===== src/rtl/debounce_pkg.sv =====
// Shared types for the front-panel button conditioner: per-channel debounce
// state encoding and an elaboration-time parameter sanity check.
package debounce_pkg;

  typedef enum logic [1:0] {
    LOW    = 2'b00,
    CHK_HI = 2'b01,
    HIGH   = 2'b10,
    CHK_LO = 2'b11
  } db_state_e;

  function automatic bit params_ok(input int stable_ticks, input int sync_stages);
    return (stable_ticks >= 1) && (sync_stages >= 2);
  endfunction

endpackage


===== src/rtl/debounce_channel.sv =====
// One button channel: synchroniser, consecutive-sample debounce FSM,
// registered rise/fall pulses and a saturating long-hold counter.
module debounce_channel
  import debounce_pkg::*;
#(
  parameter int SYNC_STAGES  = 2,
  parameter int STABLE_TICKS = 4,
  parameter int HOLD_TICKS   = 200
) (
  input  logic clk,
  input  logic rst_n,
  input  logic tick,
  input  logic in,
  output logic out,
  output logic rise,
  output logic fall,
  output logic held
);

  localparam int CW = $clog2(STABLE_TICKS + 1);
  localparam logic [CW-1:0] CNT_LAST = CW'(STABLE_TICKS - 1);

  if (!params_ok(STABLE_TICKS, SYNC_STAGES)) begin : g_bad_params
    $error("debounce_channel: STABLE_TICKS must be >= 1 and SYNC_STAGES >= 2");
  end

  logic [SYNC_STAGES-1:0] sync_q;
  logic                   s;
  db_state_e              state_q, state_d;
  logic [CW-1:0]          cnt_q, cnt_d;
  logic                   out_next;

  assign s = sync_q[SYNC_STAGES-1];

  // NOTE: every clocked process uses non-blocking assignments so all flops
  // sample pre-edge values regardless of process evaluation order.
  always_ff @(posedge clk or negedge rst_n) begin
    if (!rst_n) sync_q <= '0;
    else        sync_q <= {sync_q[SYNC_STAGES-2:0], in};
  end

  always_ff @(posedge clk or negedge rst_n) begin
    if (!rst_n) begin
      state_q <= LOW;
      cnt_q   <= '0;
    end else begin
      state_q <= state_d;
      cnt_q   <= cnt_d;
    end
  end

  // NOTE: defaults first so every path assigns state_d/cnt_d and no latch
  // is inferred when tick is low.
  always_comb begin
    state_d = state_q;
    cnt_d   = cnt_q;
    if (tick) begin
      if (s == out) begin
        // Any agreeing sample abandons a pending change.
        cnt_d   = '0;
        state_d = out ? HIGH : LOW;
      end else if (cnt_q == CNT_LAST) begin
        cnt_d   = '0;
        state_d = out ? LOW : HIGH;
      end else begin
        cnt_d   = cnt_q + CW'(1);
        state_d = out ? CHK_LO : CHK_HI;
      end
    end
  end

  always_comb begin
    out = (state_q == HIGH) || (state_q == CHK_LO);
  end

  assign out_next = (state_d == HIGH) || (state_d == CHK_LO);

  // Pulses land in the same cycle as the new out level.
  always_ff @(posedge clk or negedge rst_n) begin
    if (!rst_n) begin
      rise <= 1'b0;
      fall <= 1'b0;
    end else begin
      rise <= out_next & ~out;
      fall <= ~out_next & out;
    end
  end

  if (HOLD_TICKS > 0) begin : g_hold
    localparam int HW = $clog2(HOLD_TICKS + 1);
    localparam logic [HW-1:0] HOLD_MAX = HW'(HOLD_TICKS);
    logic [HW-1:0] hcnt_q;

    always_ff @(posedge clk or negedge rst_n) begin
      if (!rst_n)                           hcnt_q <= '0;
      else if (!out)                        hcnt_q <= '0;
      else if (tick && hcnt_q != HOLD_MAX)  hcnt_q <= hcnt_q + HW'(1);
    end

    // Gating with out drops held in the same cycle out falls.
    assign held = out && (hcnt_q == HOLD_MAX);
  end else begin : g_no_hold
    assign held = 1'b0;
  end

endmodule


===== src/rtl/multi_debouncer.sv =====
// Multi-channel push-button conditioner: reset-release synchroniser plus
// N_CH independent debounce channels sharing one sample-enable tick.
module multi_debouncer #(
  parameter int N_CH         = 4,
  parameter int SYNC_STAGES  = 2,
  parameter int STABLE_TICKS = 4,
  parameter int HOLD_TICKS   = 200
) (
  input  logic            clk,
  input  logic            rst,
  input  logic            tick,
  input  logic [N_CH-1:0] in,
  output logic [N_CH-1:0] out,
  output logic [N_CH-1:0] rise,
  output logic [N_CH-1:0] fall,
  output logic [N_CH-1:0] held
);

  // Assertion is asynchronous; release reaches the channels two edges later.
  logic [1:0] rst_sync_q;
  logic       rst_n;

  always_ff @(posedge clk or negedge rst) begin
    if (!rst) rst_sync_q <= '0;
    else      rst_sync_q <= {rst_sync_q[0], 1'b1};
  end

  assign rst_n = rst_sync_q[1];

  for (genvar i = 0; i < N_CH; i++) begin : g_ch
    debounce_channel #(
      .SYNC_STAGES (SYNC_STAGES),
      .STABLE_TICKS(STABLE_TICKS),
      .HOLD_TICKS  (HOLD_TICKS)
    ) u_channel (
      .clk  (clk),
      .rst_n(rst_n),
      .tick (tick),
      .in   (in[i]),
      .out  (out[i]),
      .rise (rise[i]),
      .fall (fall[i]),
      .held (held[i])
    );
  end

endmodule

===== config.mk =====
export PLATFORM = asap7
export DESIGN_NAME = multi_debouncer
export DESIGN_NICKNAME = d
export VERILOG_FILES = /design/src/rtl/debounce_pkg.sv /design/src/rtl/debounce_channel.sv /design/src/rtl/multi_debouncer.sv
export SDC_FILE = /design/constraint.sdc
export NUM_CORES = 1
export LEC_CHECK = 0
export ABC_AREA = 1
export BUFFER_PORTS_ARGS = -buffer_cell BUFx2_ASAP7_75t_R
export CORE_ASPECT_RATIO = 1.2
export CORE_UTILIZATION = 68
export CORNER = TC
export CTS_BUF_LIST = BUFx4_ASAP7_75t_R
export CTS_CLUSTER_DIAMETER = 15
export DETAILED_ROUTE_END_ITERATION = 6
export GPL_TIMING_DRIVEN = 0
export PLACE_DENSITY = 0.89
export SYNTH_ARGS = -nofsm -noshare
export SYNTH_HDL_FRONTEND = slang
export SYNTH_SLANG_ARGS = --single-unit

===== constraint.sdc =====
# times in ps, capacitances in fF
create_clock -name clk -period 660 [get_ports clk]
set_input_delay 66 -clock clk [delete_from_list [all_inputs] [get_ports clk]]
set_output_delay 66 -clock clk [all_outputs]
set_load 2 [all_outputs]

==> metrics.md, run 1 <==
| Metric | Value |
|---|---|
| Initial Util | 0.7046 |
| Layout fillers | 417 |
| Routed wire length | 899 um |
| Clock transition at path regs | 23 ps |
| Cell Pwr Density | 5506 mW/mm^2 |
| Detail-routed via count per cell | about 6 |
| Placed cell area | 66.98 um^2 |
| CP max-delay cell | DFFASRHQNx1 |
| H-tree depth | 3 |
| Final core occ | 0.8106 |
| Mapped Area | around 60 um^2 |
| Placed cells | 601 |
| Worst hold path startpoint | in[3] |
| Fin crit share | 0.5332 |
| Max IR drop VDD | between 1.5 and 2 mV |
| Share of cells above drive strength 1 | 0.2340 |
| Sequential fraction of the synthesis area | 0.4193 |
| Post-Syn Instances | roughly 440 |
| First-pass GRT wire length | roughly 1600 um |
| CP startpoint kind | flop |
| Unique masters post-synth | 27 |
| Chip height | approximately 12 um |
| Worst skew pair latency | approximately 63 ps |
| Final instance area | about 69 um^2 |
| Hold Vio Cnt, Final | 0 |
| Die ar. | roughly 130 um^2 |
| Largest net degree at the start of global routing | 32 |
| Clk sink count | 66 |
| IO Pins | 23 |
| Dpl hpwl | ~700 um |
| Min Tclk post-route | between 300 and 400 ps |
| Layout Area Growth over Synthesis | 15.05% |
| Horiz. Die Dim | between 10 and 15 um |
| Number of setup violations in the final report | 0 |
| CP required | just under 600 ps |
| CTS tree | done |
| Max-slew headroom | 0.6924 |
| Remaining antenna violation count | 0 |
| Port Buffers | 22 |
| Worst path max stage delay | 82 ps |
| Nets | about 550 |
| # DRC | 0 |
| Critical path class | reg -> out |
| Core Footprint | about 85 um^2 |
| WP buf/inv | 3 |
| Reg2Reg Launch Point | g_ch[3].u_channel.g_hold.hcnt_q[5]$_DFFE_PN0P_ |
| Most common cell after layout, fill and taps aside | TIEHIx1 |
| Final Wtd Congestion | approximately 0.56 |
| Crit path from | g_ch[1].u_channel.g_hold.hcnt_q[6]$_DFFE_PN0P_ |
| Post-Syn Area per Cell | ~0.14 um^2 |
| Max Fclk | ~2800 MHz |
| CP Capture Type | output port |
| GRT overflow | 0 |
| N_diodes | 0 |
| Hold crit path type | in -> reg |
| Synth warnings | 1 |
| Setup Skew | roughly 4.0 ps |
| Most frequent cells in the layout | 67 x TIEHIx1, 66 x DFFASRHQNx1, 63 x INVx1, 60 x NAND2x1, 49 x OAI21x1 |
| Seq cells post-synth | between 60 and 70 |
| Static Leakage | a little under 0.05 uW |
| Setup tns final | 0 ps |
| DR pass1 iterations | 4 |
| Initial drt markers | 54 |
| Most frequent CP cell | BUFx2 |
| Status | finished clean |
| Critical-path cell list | INVx1 > AND3x1 > AND4x1 > BUFx2 > BUFx2 |
| Num CTS Buffers | 9 |
| Max Cap Viol | 0 |
| Worst Path Arrival | roughly 290 ps |
| Clock buffer depth | 2 |
| Root Buffer | BUFx4 |
| # rows | 37 |
| CP top delay family | flip-flops |
| GRT Resource Usage Total | 0.09292 |
| Final instance count without filler cells | approximately 620 |
| Worst-margin pin slew | 98.44 ps |
| Slew Limit Fails | 0 |
| Routed WL per cell | between 1 and 1.5 um |
| Via count | 3,746 |
| CP max FO | 4 |
| Vias in the first global route | 3,680 |
| RSZ-0062 raised after global routing | no |
## final timing paths
path	to	cells after the start	slack (ps)
min in group asynchronous	rst_sync_q[1]$_DFF_PN0_	2	5
max in group asynchronous	g_ch[3].u_channel.g_hold.hcnt_q[6]$_DFFE_PN0P_	3	521
hold reg to reg	rst_sync_q[1]$_DFF_PN0_	1	44
setup reg to reg	g_ch[3].u_channel.g_hold.hcnt_q[2]$_DFFE_PN0P_	6	404
setup / recovery	held[1]	5	308
hold / removal	g_ch[3].u_channel.sync_q[0]$_DFF_PN0_	1	4
## final cells by class
| type | count | area, um^2 | share of cell area |
|---|---|---|---|
| Multi-Input combinational cell | 268 | 28.05 | 0.4086 |
| Sequential cell | 66 | 25.02 | 0.3644 |
| Buffer | 31 | 3.295 | 0.04799 |
| Inverter | 71 | 3.281 | 0.04778 |
| Tie cell | 67 | 2.931 | 0.04268 |
| Timing Repair Buffer | 28 | 2.537 | 0.03695 |
| Tap cell | 74 | 2.158 | 0.03143 |
| Clock buffer | 9 | 0.9185 | 0.01338 |
| Clock inverter | 7 | 0.4666 | 0.006795 |
## flip-flops by register name, indices dropped and copies added, names as in the netlist
name and cells:
g_ch.u_channel.rise 4, rst_sync_q 2, g_ch.u_channel.state_q 4, g_ch.u_channel.g_hold.hcnt_q 32, g_ch.u_channel.fall 4, g_ch.u_channel.sync_q 8, g_ch.u_channel.cnt_q 12
## kinds of logic after synthesis
group	after synthesis	synth area share
xor gates and xnor gates	9	0.02419
DFF	66	0.4193
AOI/OAI and AO/OA	91	0.1666
buffers and inverters	102	0.1099
and+or+nand+nor	168	0.2793
other	1	0.0007330
## synth_stat cells
library cell	instances	area [um^2]
AND2x2	14	1.225
AND3x1	19	1.662
AND4x1	5	0.5103
AO21x1	17	1.487
AO21x2	1	0.1021
AOI21x1	13	1.516
BUFx12f	2	0.5249
BUFx2	16	1.166
BUFx3	5	0.4374
BUFx6f	8	1.166
DFFASRHQNx1	66	25.02
INVx1	64	2.799
INVx2	4	0.2333
INVx3	2	0.1458
INVx4	1	0.08748
NAND2x1	60	5.249
NAND2x2	9	1.312
NAND3x1	2	0.3208
NOR2x1	37	3.237
NOR3x1	14	2.245
NOR3x2	1	0.2916
OA21x2	11	1.123
OAI21x1	49	5.715
OR3x1	7	0.6124
TIEHIx1	1	0.04374
XNOR2x2	2	0.3208
XOR2x2	7	1.123
## routing by layer
layer,track usage,wire [um]
M2,0.1909,305
M3,0.2080,504
M4,0.02838,69
M5,0.02389,20
M6,0,0
M7,0,0
## worst reg2reg max path, stage delays in order (launching register included)
cell and delay, ps:
DFFASRHQNx1 84, INVx2 23, NOR3x1 16, NAND2x1 16
OAI21x1 40, BUFx12f 34, OA21x2 25
## per-stage QoR
stage	setup slack (ps)	power [uW]	hold WS [ps]
global route	295.6	392.0	0.2361
finish	308.1	378.0	3.870
CTS	306.6	378.7	1.029
floorplan	404.5	286.7	44.84
global placement	380.2	304.0	46.89
detailed placement	377.7	308.6	47.51
## where the power goes
part	switching [uW]	internal, uW
registers	19.8	114
logic	102	71.0
clock network	43.3	27.9
total	165	213
## what timing repair did
item | in CTS | in global routing
hold buffers | 1 | 3
hold endpoints to repair | 2 | 3
resized for setup | 0 | 0
setup buffers | 0 | 0
Note: power is estimated with default switching activity, not from simulation.
==> inputs of run 2 (changes only) <==
Settings changed: ABC_AREA 1 to 0, CORE_UTILIZATION 68 to 56, PLACE_DENSITY 0.89 to 0.79.
Clock period 660 ps to 320 ps, I/O delays scaled along.
==> metrics.md, run 2 <==
| Metric | Value |
|---|---|
| Ys flop type | DFFASRHQNx1 |
| Synth top area share | 0.5256 |
| Most frequent CP cell | BUFx2 |
| Detail-routed via count per cell | ~6 |
| Total internal power | 398.8 uW |
| RSZ-0062 raised after global routing | no |
| WL M4 | 59 um |
| Min Tclk post-route | ~310 ps |
| CP required | about 290 ps |
| Port Buffers | 22 |
| CP max-delay cell | DFFASRHQNx1 |
| GRT overflow | 0 |
| Worst Path Arrival | approximately 270 ps |
| Most common cell after layout, fill and taps aside | TIEHIx1 |
| Dpl hpwl | roughly 530 um |
| Horiz. Die Dim | about 10 um |
| Setup Skew | 3.986 ps |
| Chip height | around 12 um |
| Clock share of power | 0.220 |
| Unique masters post-synth | 28 |
| Synth warnings | 1 |
| Max-slew headroom | 0.7073 |
| Max FFs per register | 32 |
| Most instantiated cells after synthesis | 66 x DFFASRHQNx1, 53 x INVx1, 31 x AND3x1 |
| Remaining antenna violation count | 0 |
| CP top delay family | simple AND/OR/NAND/NOR gates |
| Post-Syn Instances | between 300 and 400 |
| Asr flop ratio synth | 1.000 |
| Clock buffer depth | 2 |
| Max Fclk | around 3300 MHz |
| GRT Resource Usage Total | 0.07895 |
| Status | finished clean |
| Number of setup violations in the final report | 0 |
| Share of cells above drive strength 1 | 0.2819 |
| Hold Vio Cnt, Final | 0 |
| CTS tree | done |
| # DRC | 0 |
| N_diodes | 0 |
| Layout Area Growth over Synthesis | 20.76% |
| Routed length on M3 | 397 um |
| Sequential power share | 0.401 |
| Max Cap Viol | 0 |
| Hold crit path type | in -> async |
| # rows | 37 |
| Routed WL per cell | 1.441 um |
| Worst path max stage delay | approximately 57 ps |
| Sequential fraction of the synthesis area | 0.5256 |
| Initial Util | 0.5693 |
| CP startpoint kind | flop |
| Combinational power share | 0.379 |
| Psw | 265.2 uW |
| Layout fillers | about 460 |
| CP max FO | 9 |
| Worst-margin pin slew | ~94 ps |
| H-tree depth | 3 |
| Static Leakage | about 0.038 uW |
| Biggest register | g_ch.u_channel.g_hold.hcnt_q |
| Sw Ratio | 0.3994 |
| Fin crit share | 0.9565 |
| Multi-input gate area | around 18 um^2 |
| Via count | about 3.1k |
| DR pass1 iterations | 4 |
| Core Footprint | 83.62 um^2 |
| Critical path class | reg -> out |
| Slew Limit Fails | 0 |
| Leading registers by flop count | g_ch.u_channel.g_hold.hcnt_q x32, g_ch.u_channel.cnt_q x12, g_ch.u_channel.sync_q x8 |
| Post-synth top area cell | DFFASRHQNx1 |
| Cell Pwr Density | around 12,000 mW/mm^2 |
| Most numerous cell in the Yosys netlist | DFFASRHQNx1 |
| M2 wire length | around 270 um |
| Num CTS Buffers | 9 |
| Setup tns final | 0 ps |
| Largest net degree at the start of global routing | 26 |
| Max IR drop VDD | around 3.1 mV |
| WP buf/inv | 3 |
| Worst skew pair latency | between 60 and 70 ps |
| CP Capture Type | output port |
| Initial drt markers | 52 |
| Clk sink count | 66 |
| Final core occ | 0.6875 |
| Final Wtd Congestion | 0.5782 |
| Seq cells post-synth | 66 |
| Nets | roughly 450 |
| Clock transition at path regs | about 23 ps |
| Routed wire length | 751 um |
| Area taken by flip-flops and latches | approximately 25 um^2 |
| First-pass GRT wire length | roughly 1300 um |
| Most frequent cells in the layout | 67 x TIEHIx1, 66 x DFFASRHQNx1, 62 x BUFx2, 52 x INVx1, 31 x AND3x1 |
| IO Pins | 23 |
| Critical-path cell list | BUFx3 > NOR2x1 > AND5x1 > AND2x2 > BUFx2 > BUFx2 |
| Synth area leaders | DFFASRHQNx1 53%, AND3x1 5.7%, INVx1 4.9%, BUFx2 3.8%, OAI21x1 3.2% |
| Die ar. | about 130 um^2 |
| Root Buffer | BUFx4 |
| Mapped Area | approximately 48 um^2 |
| Vias in the first global route | 2,963 |
| Post-Syn Area per Cell | about 0.15 um^2 |
## run 2: cell count changes in the layout (fill, tap and decap cells not counted), sizes merged, moves of 6 or more
cell   previous run  this run
AND3             19        31
AND4              5        11
BUF              68        79
INV              78        60
NAND2            69        13
NOR2             37         9
NOR3             15         2
OAI21            49        13
OR4               0         8
OR5               0         7
## run 2: layout make-up
class | count | area share
Sequential cell | 66 | 0.4352
Multi-Input combinational cell | 175 | 0.3119
Timing Repair Buffer | 41 | 0.05985
Tie cell | 67 | 0.05098
Inverter | 53 | 0.04058
Buffer | 29 | 0.04007
Tap cell | 74 | 0.03753
Clock buffer | 9 | 0.01598
Clock inverter | 7 | 0.007862
## run 2: kinds of logic after synthesis
kind of cell              synth area share
and+or+nand+nor                     0.2113
xor gates and xnor gates           0.03706
other                            0.0009188
buffers and inverters              0.09678
AOI/OAI and AO/OA                   0.1283
DFF                                 0.5256
## run 2: timing repair
| action | 4_1_cts | 5_1_grt |
|---|---|---|
| endpoints found under the hold margin | 6 | 3 |
| gates resized for setup | 0 | 1 |
| hold buffers | 13 | 3 |
| setup buffers | 1 | 0 |
| setup endpoints to repair | 1 | 1 |
## run 2: final timing paths
kind	startpoint	end	slack [ps]	depth (start not counted)
min in group clk	in[0]	g_ch[0].u_channel.sync_q[0]$_DFF_PN0_	19	4
min	rst	rst_sync_q[1]$_DFF_PN0_	18	5
max in group asynchronous	rst_sync_q[1]$_DFF_PN0_	g_ch[1].u_channel.state_q[1]$_DFF_PN0_	159	3
min reg2reg	g_ch[0].u_channel.sync_q[0]$_DFF_PN0_	g_ch[0].u_channel.sync_q[1]$_DFF_PN0_	47	1
max reg2reg	g_ch[1].u_channel.g_hold.hcnt_q[0]$_DFFE_PN0P_	g_ch[1].u_channel.g_hold.hcnt_q[7]$_DFFE_PN0P_	62	5
max	g_ch[2].u_channel.state_q[1]$_DFF_PN0_	held[2]	14	6
## run 2: power groups by stage
stage          combinational, uW  sequential (uW)  clock [uW]
5_1_grt                      265              270         156
2_1_floorplan                208              268           0
3_3_place_gp                 235              273           0
3_5_place_dp                 241              274           0
6_report                     251              266         146
4_1_cts                      250              266         148
## run 2: per-stage QoR
| stage | power (uW) | area, um^2 | hold WS [ps] | std cells | worst slack, ps |
|---|---|---|---|---|---|
| floorplan | 475.9 | 50.49 | 10.84 | 390 | 70.48 |
| global placement | 507.9 | 54.25 | 24.30 | 486 | 57.84 |
| detailed placement | 514.7 | 54.85 | 24.55 | 488 | 61.76 |
| CTS | 664.3 | 57.26 | 0.6112 | 518 | 3.922 |
| global route | 691.3 | 57.49 | 15.33 | 521 | 3.897 |
| finish | 664.0 | 57.49 | 17.92 | 521 | 13.93 |
## run 2: worst min-delay path: stages
cell and delay [ps]:
BUFx2 13, BUFx2 16, BUFx2 16, BUFx2 16
BUFx2 18
## run 2: routing by layer
metal / global-route usage / share of wire / up-vias
M1: - / - / 1239
M2: 0.1660 / 0.36 / 1730
M3: 0.1634 / 0.53 / 148
M4: 0.02773 / 0.079 / 23
M5: 0.03074 / 0.033 / 0
M6: 0 / 0 / 0
M7: 0 / 0 / -
==> inputs of run 3 (changes only) <==
Settings changed: CORE_UTILIZATION 56 to 67, PLACE_DENSITY 0.79 to 0.89.
Clock period 320 ps to 400 ps, I/O delays scaled along.
==> metrics.md, run 3 (synthesized netlist as in run 2, its figures left out) <==
| Metric | Value |
|---|---|
| IO Pins | 23 |
| Routed wire length | about 760 um |
| Worst skew pair latency | approximately 62 ps |
| Initial drt markers | between 70 and 80 |
| Clock buffer depth | 2 |
| Worst hold path startpoint | in[3] |
| GRT Resource Usage Total | 0.09143 |
| Dpl hpwl | about 540 um |
| Internal reg-to-reg setup slack | approximately 140 ps |
| Largest net degree at the start of global routing | 25 |
| Share of cells above drive strength 1 | 0.2721 |
| Reg2Reg Launch Point | g_ch[1].u_channel.g_hold.hcnt_q[0]$_DFFE_PN0P_ |
| Initial Util | 0.6968 |
| Core Footprint | about 68 um^2 |
| Status | finished clean |
| Reg2Reg Depth | 5 |
| FF-to-FF End | g_ch[1].u_channel.g_hold.hcnt_q[7]$_DFFE_PN0P_ |
| Hold Crit Endpoint | g_ch[3].u_channel.sync_q[0]$_DFF_PN0_ |
| Layout fillers | 311 |
| Worst path max stage delay | ~83 ps |
| Num CTS Buffers | 9 |
| Static Leakage | between 0.03 and 0.04 uW |
| Setup tns final | 0 ps |
| DR pass1 iterations | 3 |
| GRT overflow | 0 |
| H-tree depth | 3 |
| Root Buffer | BUFx4 |
| Most frequent CP cell | BUFx2 |
| Final Wtd Congestion | roughly 0.57 |
| CTS tree | done |
| Port Buffers | 22 |
| Cell Pwr Density | 9344 mW/mm^2 |
| Critical path class | reg -> out |
| CP max FO | 7 |
| N_diodes | 0 |
| # DRC | 0 |
| Layout Area Growth over Synthesis | 19.42% |
| Setup Skew | about 4.0 ps |
| Fin crit share | 0.8329 |
| Via count | ~3.2k |
| Leading registers by flop count | g_ch.u_channel.g_hold.hcnt_q x32, g_ch.u_channel.cnt_q x12, g_ch.u_channel.sync_q x8 |
| Final instance area | approximately 57 um^2 |
| Post-route setup slack | 66.84 ps |
| Resize count post-CTS | 0 |
| Most common cell after layout, fill and taps aside | TIEHIx1 |
| Grt peak-use layer | M3 |
| First-pass GRT wire length | between 1000 and 1500 um |
| Worst Hold Depth | 3 |
| Routing usage on M3 | 0.2054 |
| M2 GRT Util | 0.1873 |
| Max Fclk | 3002 MHz |
| Clock transition at path regs | approximately 23 ps |
| Horiz. Die Dim | between 9 and 10 um |
| CP startpoint kind | flop |
| Min Tclk post-route | about 330 ps |
| Vias in the first global route | 3,003 |
| Die ar. | between 100 and 150 um^2 |
| M4 Use GR | 0.02220 |
| Chip height | between 10 and 15 um |
| Min Hold Slack | about 11 ps |
| Max IR drop VDD | ~2.7 mV |
| Most frequent cells in the layout | 67 x TIEHIx1, 66 x DFFASRHQNx1, 58 x BUFx2, 52 x INVx1, 31 x AND3x1 |
| Routed WL per cell | between 1.5 and 2 um |
| Worst-margin pin slew | 97.03 ps |
| Max-slew headroom | 0.6968 |
| Max FFs per register | 32 |
| CP required | 360 ps |
| Post-placement setup slack | between 100 and 150 ps |
| Detail-routed via count per cell | ~6.3 |
| Hold crit path type | in -> reg |
| # rows | 33 |
| Remaining antenna violation count | 0 |
| CP Capture Type | output port |
| Placed cell area | about 55 um^2 |
| Worst Path Arrival | roughly 290 ps |
| Critical-path cell list | INVx1 > AND4x2 > AND3x1 > BUFx2 > BUFx2 |
| CP max-delay cell | DFFASRHQNx1 |
| RSZ-0062 raised after global routing | no |
| Max Cap Viol | 0 |
| Slew Limit Fails | 0 |
| Clk sink count | between 60 and 70 |
| Number of setup violations in the final report | 0 |
| Nets | approximately 440 |
| Hold Vio Cnt, Final | 0 |
| Biggest register | g_ch.u_channel.g_hold.hcnt_q |
| Post-layout power | ~530 uW |
run 3: per-layer routing:
metal	part of all wire	routed length, um	up-vias
M1	-	-	1227
M2	0.34	258	1743
M3	0.54	413	214
M4	0.092	70	20
M5	0.025	19	0
M6	0	0	0
M7	0	0	-
run 3: worst max-delay path: cells and delay by family, from the launching register on:
kind	cells	cell delay (ps)
buffers and inverters	3	78
AND/OR/NAND/NOR	2	70
flip-flops	1	83
run 3: timing repair:
| action | CTS | global route |
|---|---|---|
| setup buffers | 0 | 0 |
| hold buffers | 11 | 0 |
| endpoints found under the hold margin | 6 | 0 |
run 3: how the worst max path moves through the flow:
stage | startpoint | to | slack (ps)
6_report | g_ch[1].u_channel.state_q[1]$_DFF_PN0_ | held[1] | 67
5_1_grt | g_ch[1].u_channel.state_q[1]$_DFF_PN0_ | held[1] | 57
4_1_cts | g_ch[1].u_channel.state_q[1]$_DFF_PN0_ | held[1] | 69
3_5_place_dp | g_ch[1].u_channel.state_q[1]$_DFF_PN0_ | held[1] | 138
3_3_place_gp | g_ch[1].u_channel.state_q[1]$_DFF_PN0_ | held[1] | 139
2_1_floorplan | g_ch[1].u_channel.g_hold.hcnt_q[0]$_DFFE_PN0P_ | g_ch[1].u_channel.g_hold.hcnt_q[7]$_DFFE_PN0P_ | 150
run 3: layout make-up:
| class | count | area (um^2) | share of cell area |
|---|---|---|---|
| Clock buffer | 10 | 1.021 | 0.01795 |
| Buffer | 29 | 2.289 | 0.04027 |
| Multi-Input combinational cell | 175 | 17.93 | 0.3155 |
| Sequential cell | 66 | 25.02 | 0.4401 |
| Tie cell | 67 | 2.931 | 0.05155 |
| Tap cell | 66 | 1.925 | 0.03385 |
| Timing Repair Buffer | 35 | 2.989 | 0.05258 |
| Inverter | 53 | 2.333 | 0.04104 |
| Clock inverter | 6 | 0.4082 | 0.007181 |
run 3: power by group:
group | internal (uW) | switching, uW | leakage (uW)
registers | 181 | 35.0 | 0.0102
clock network | 49.8 | 69.6 | 0.00160
logic | 89.7 | 107 | 0.0258
total | 320 | 211 | 0.0376
run 3: per-stage QoR:
stage / utilization / instances
finish: 0.8321 / 507
detailed placement: 0.7994 / 480
global route: 0.8321 / 507
CTS: 0.8321 / 507
global placement: 0.7907 / 478
floorplan: - / 390
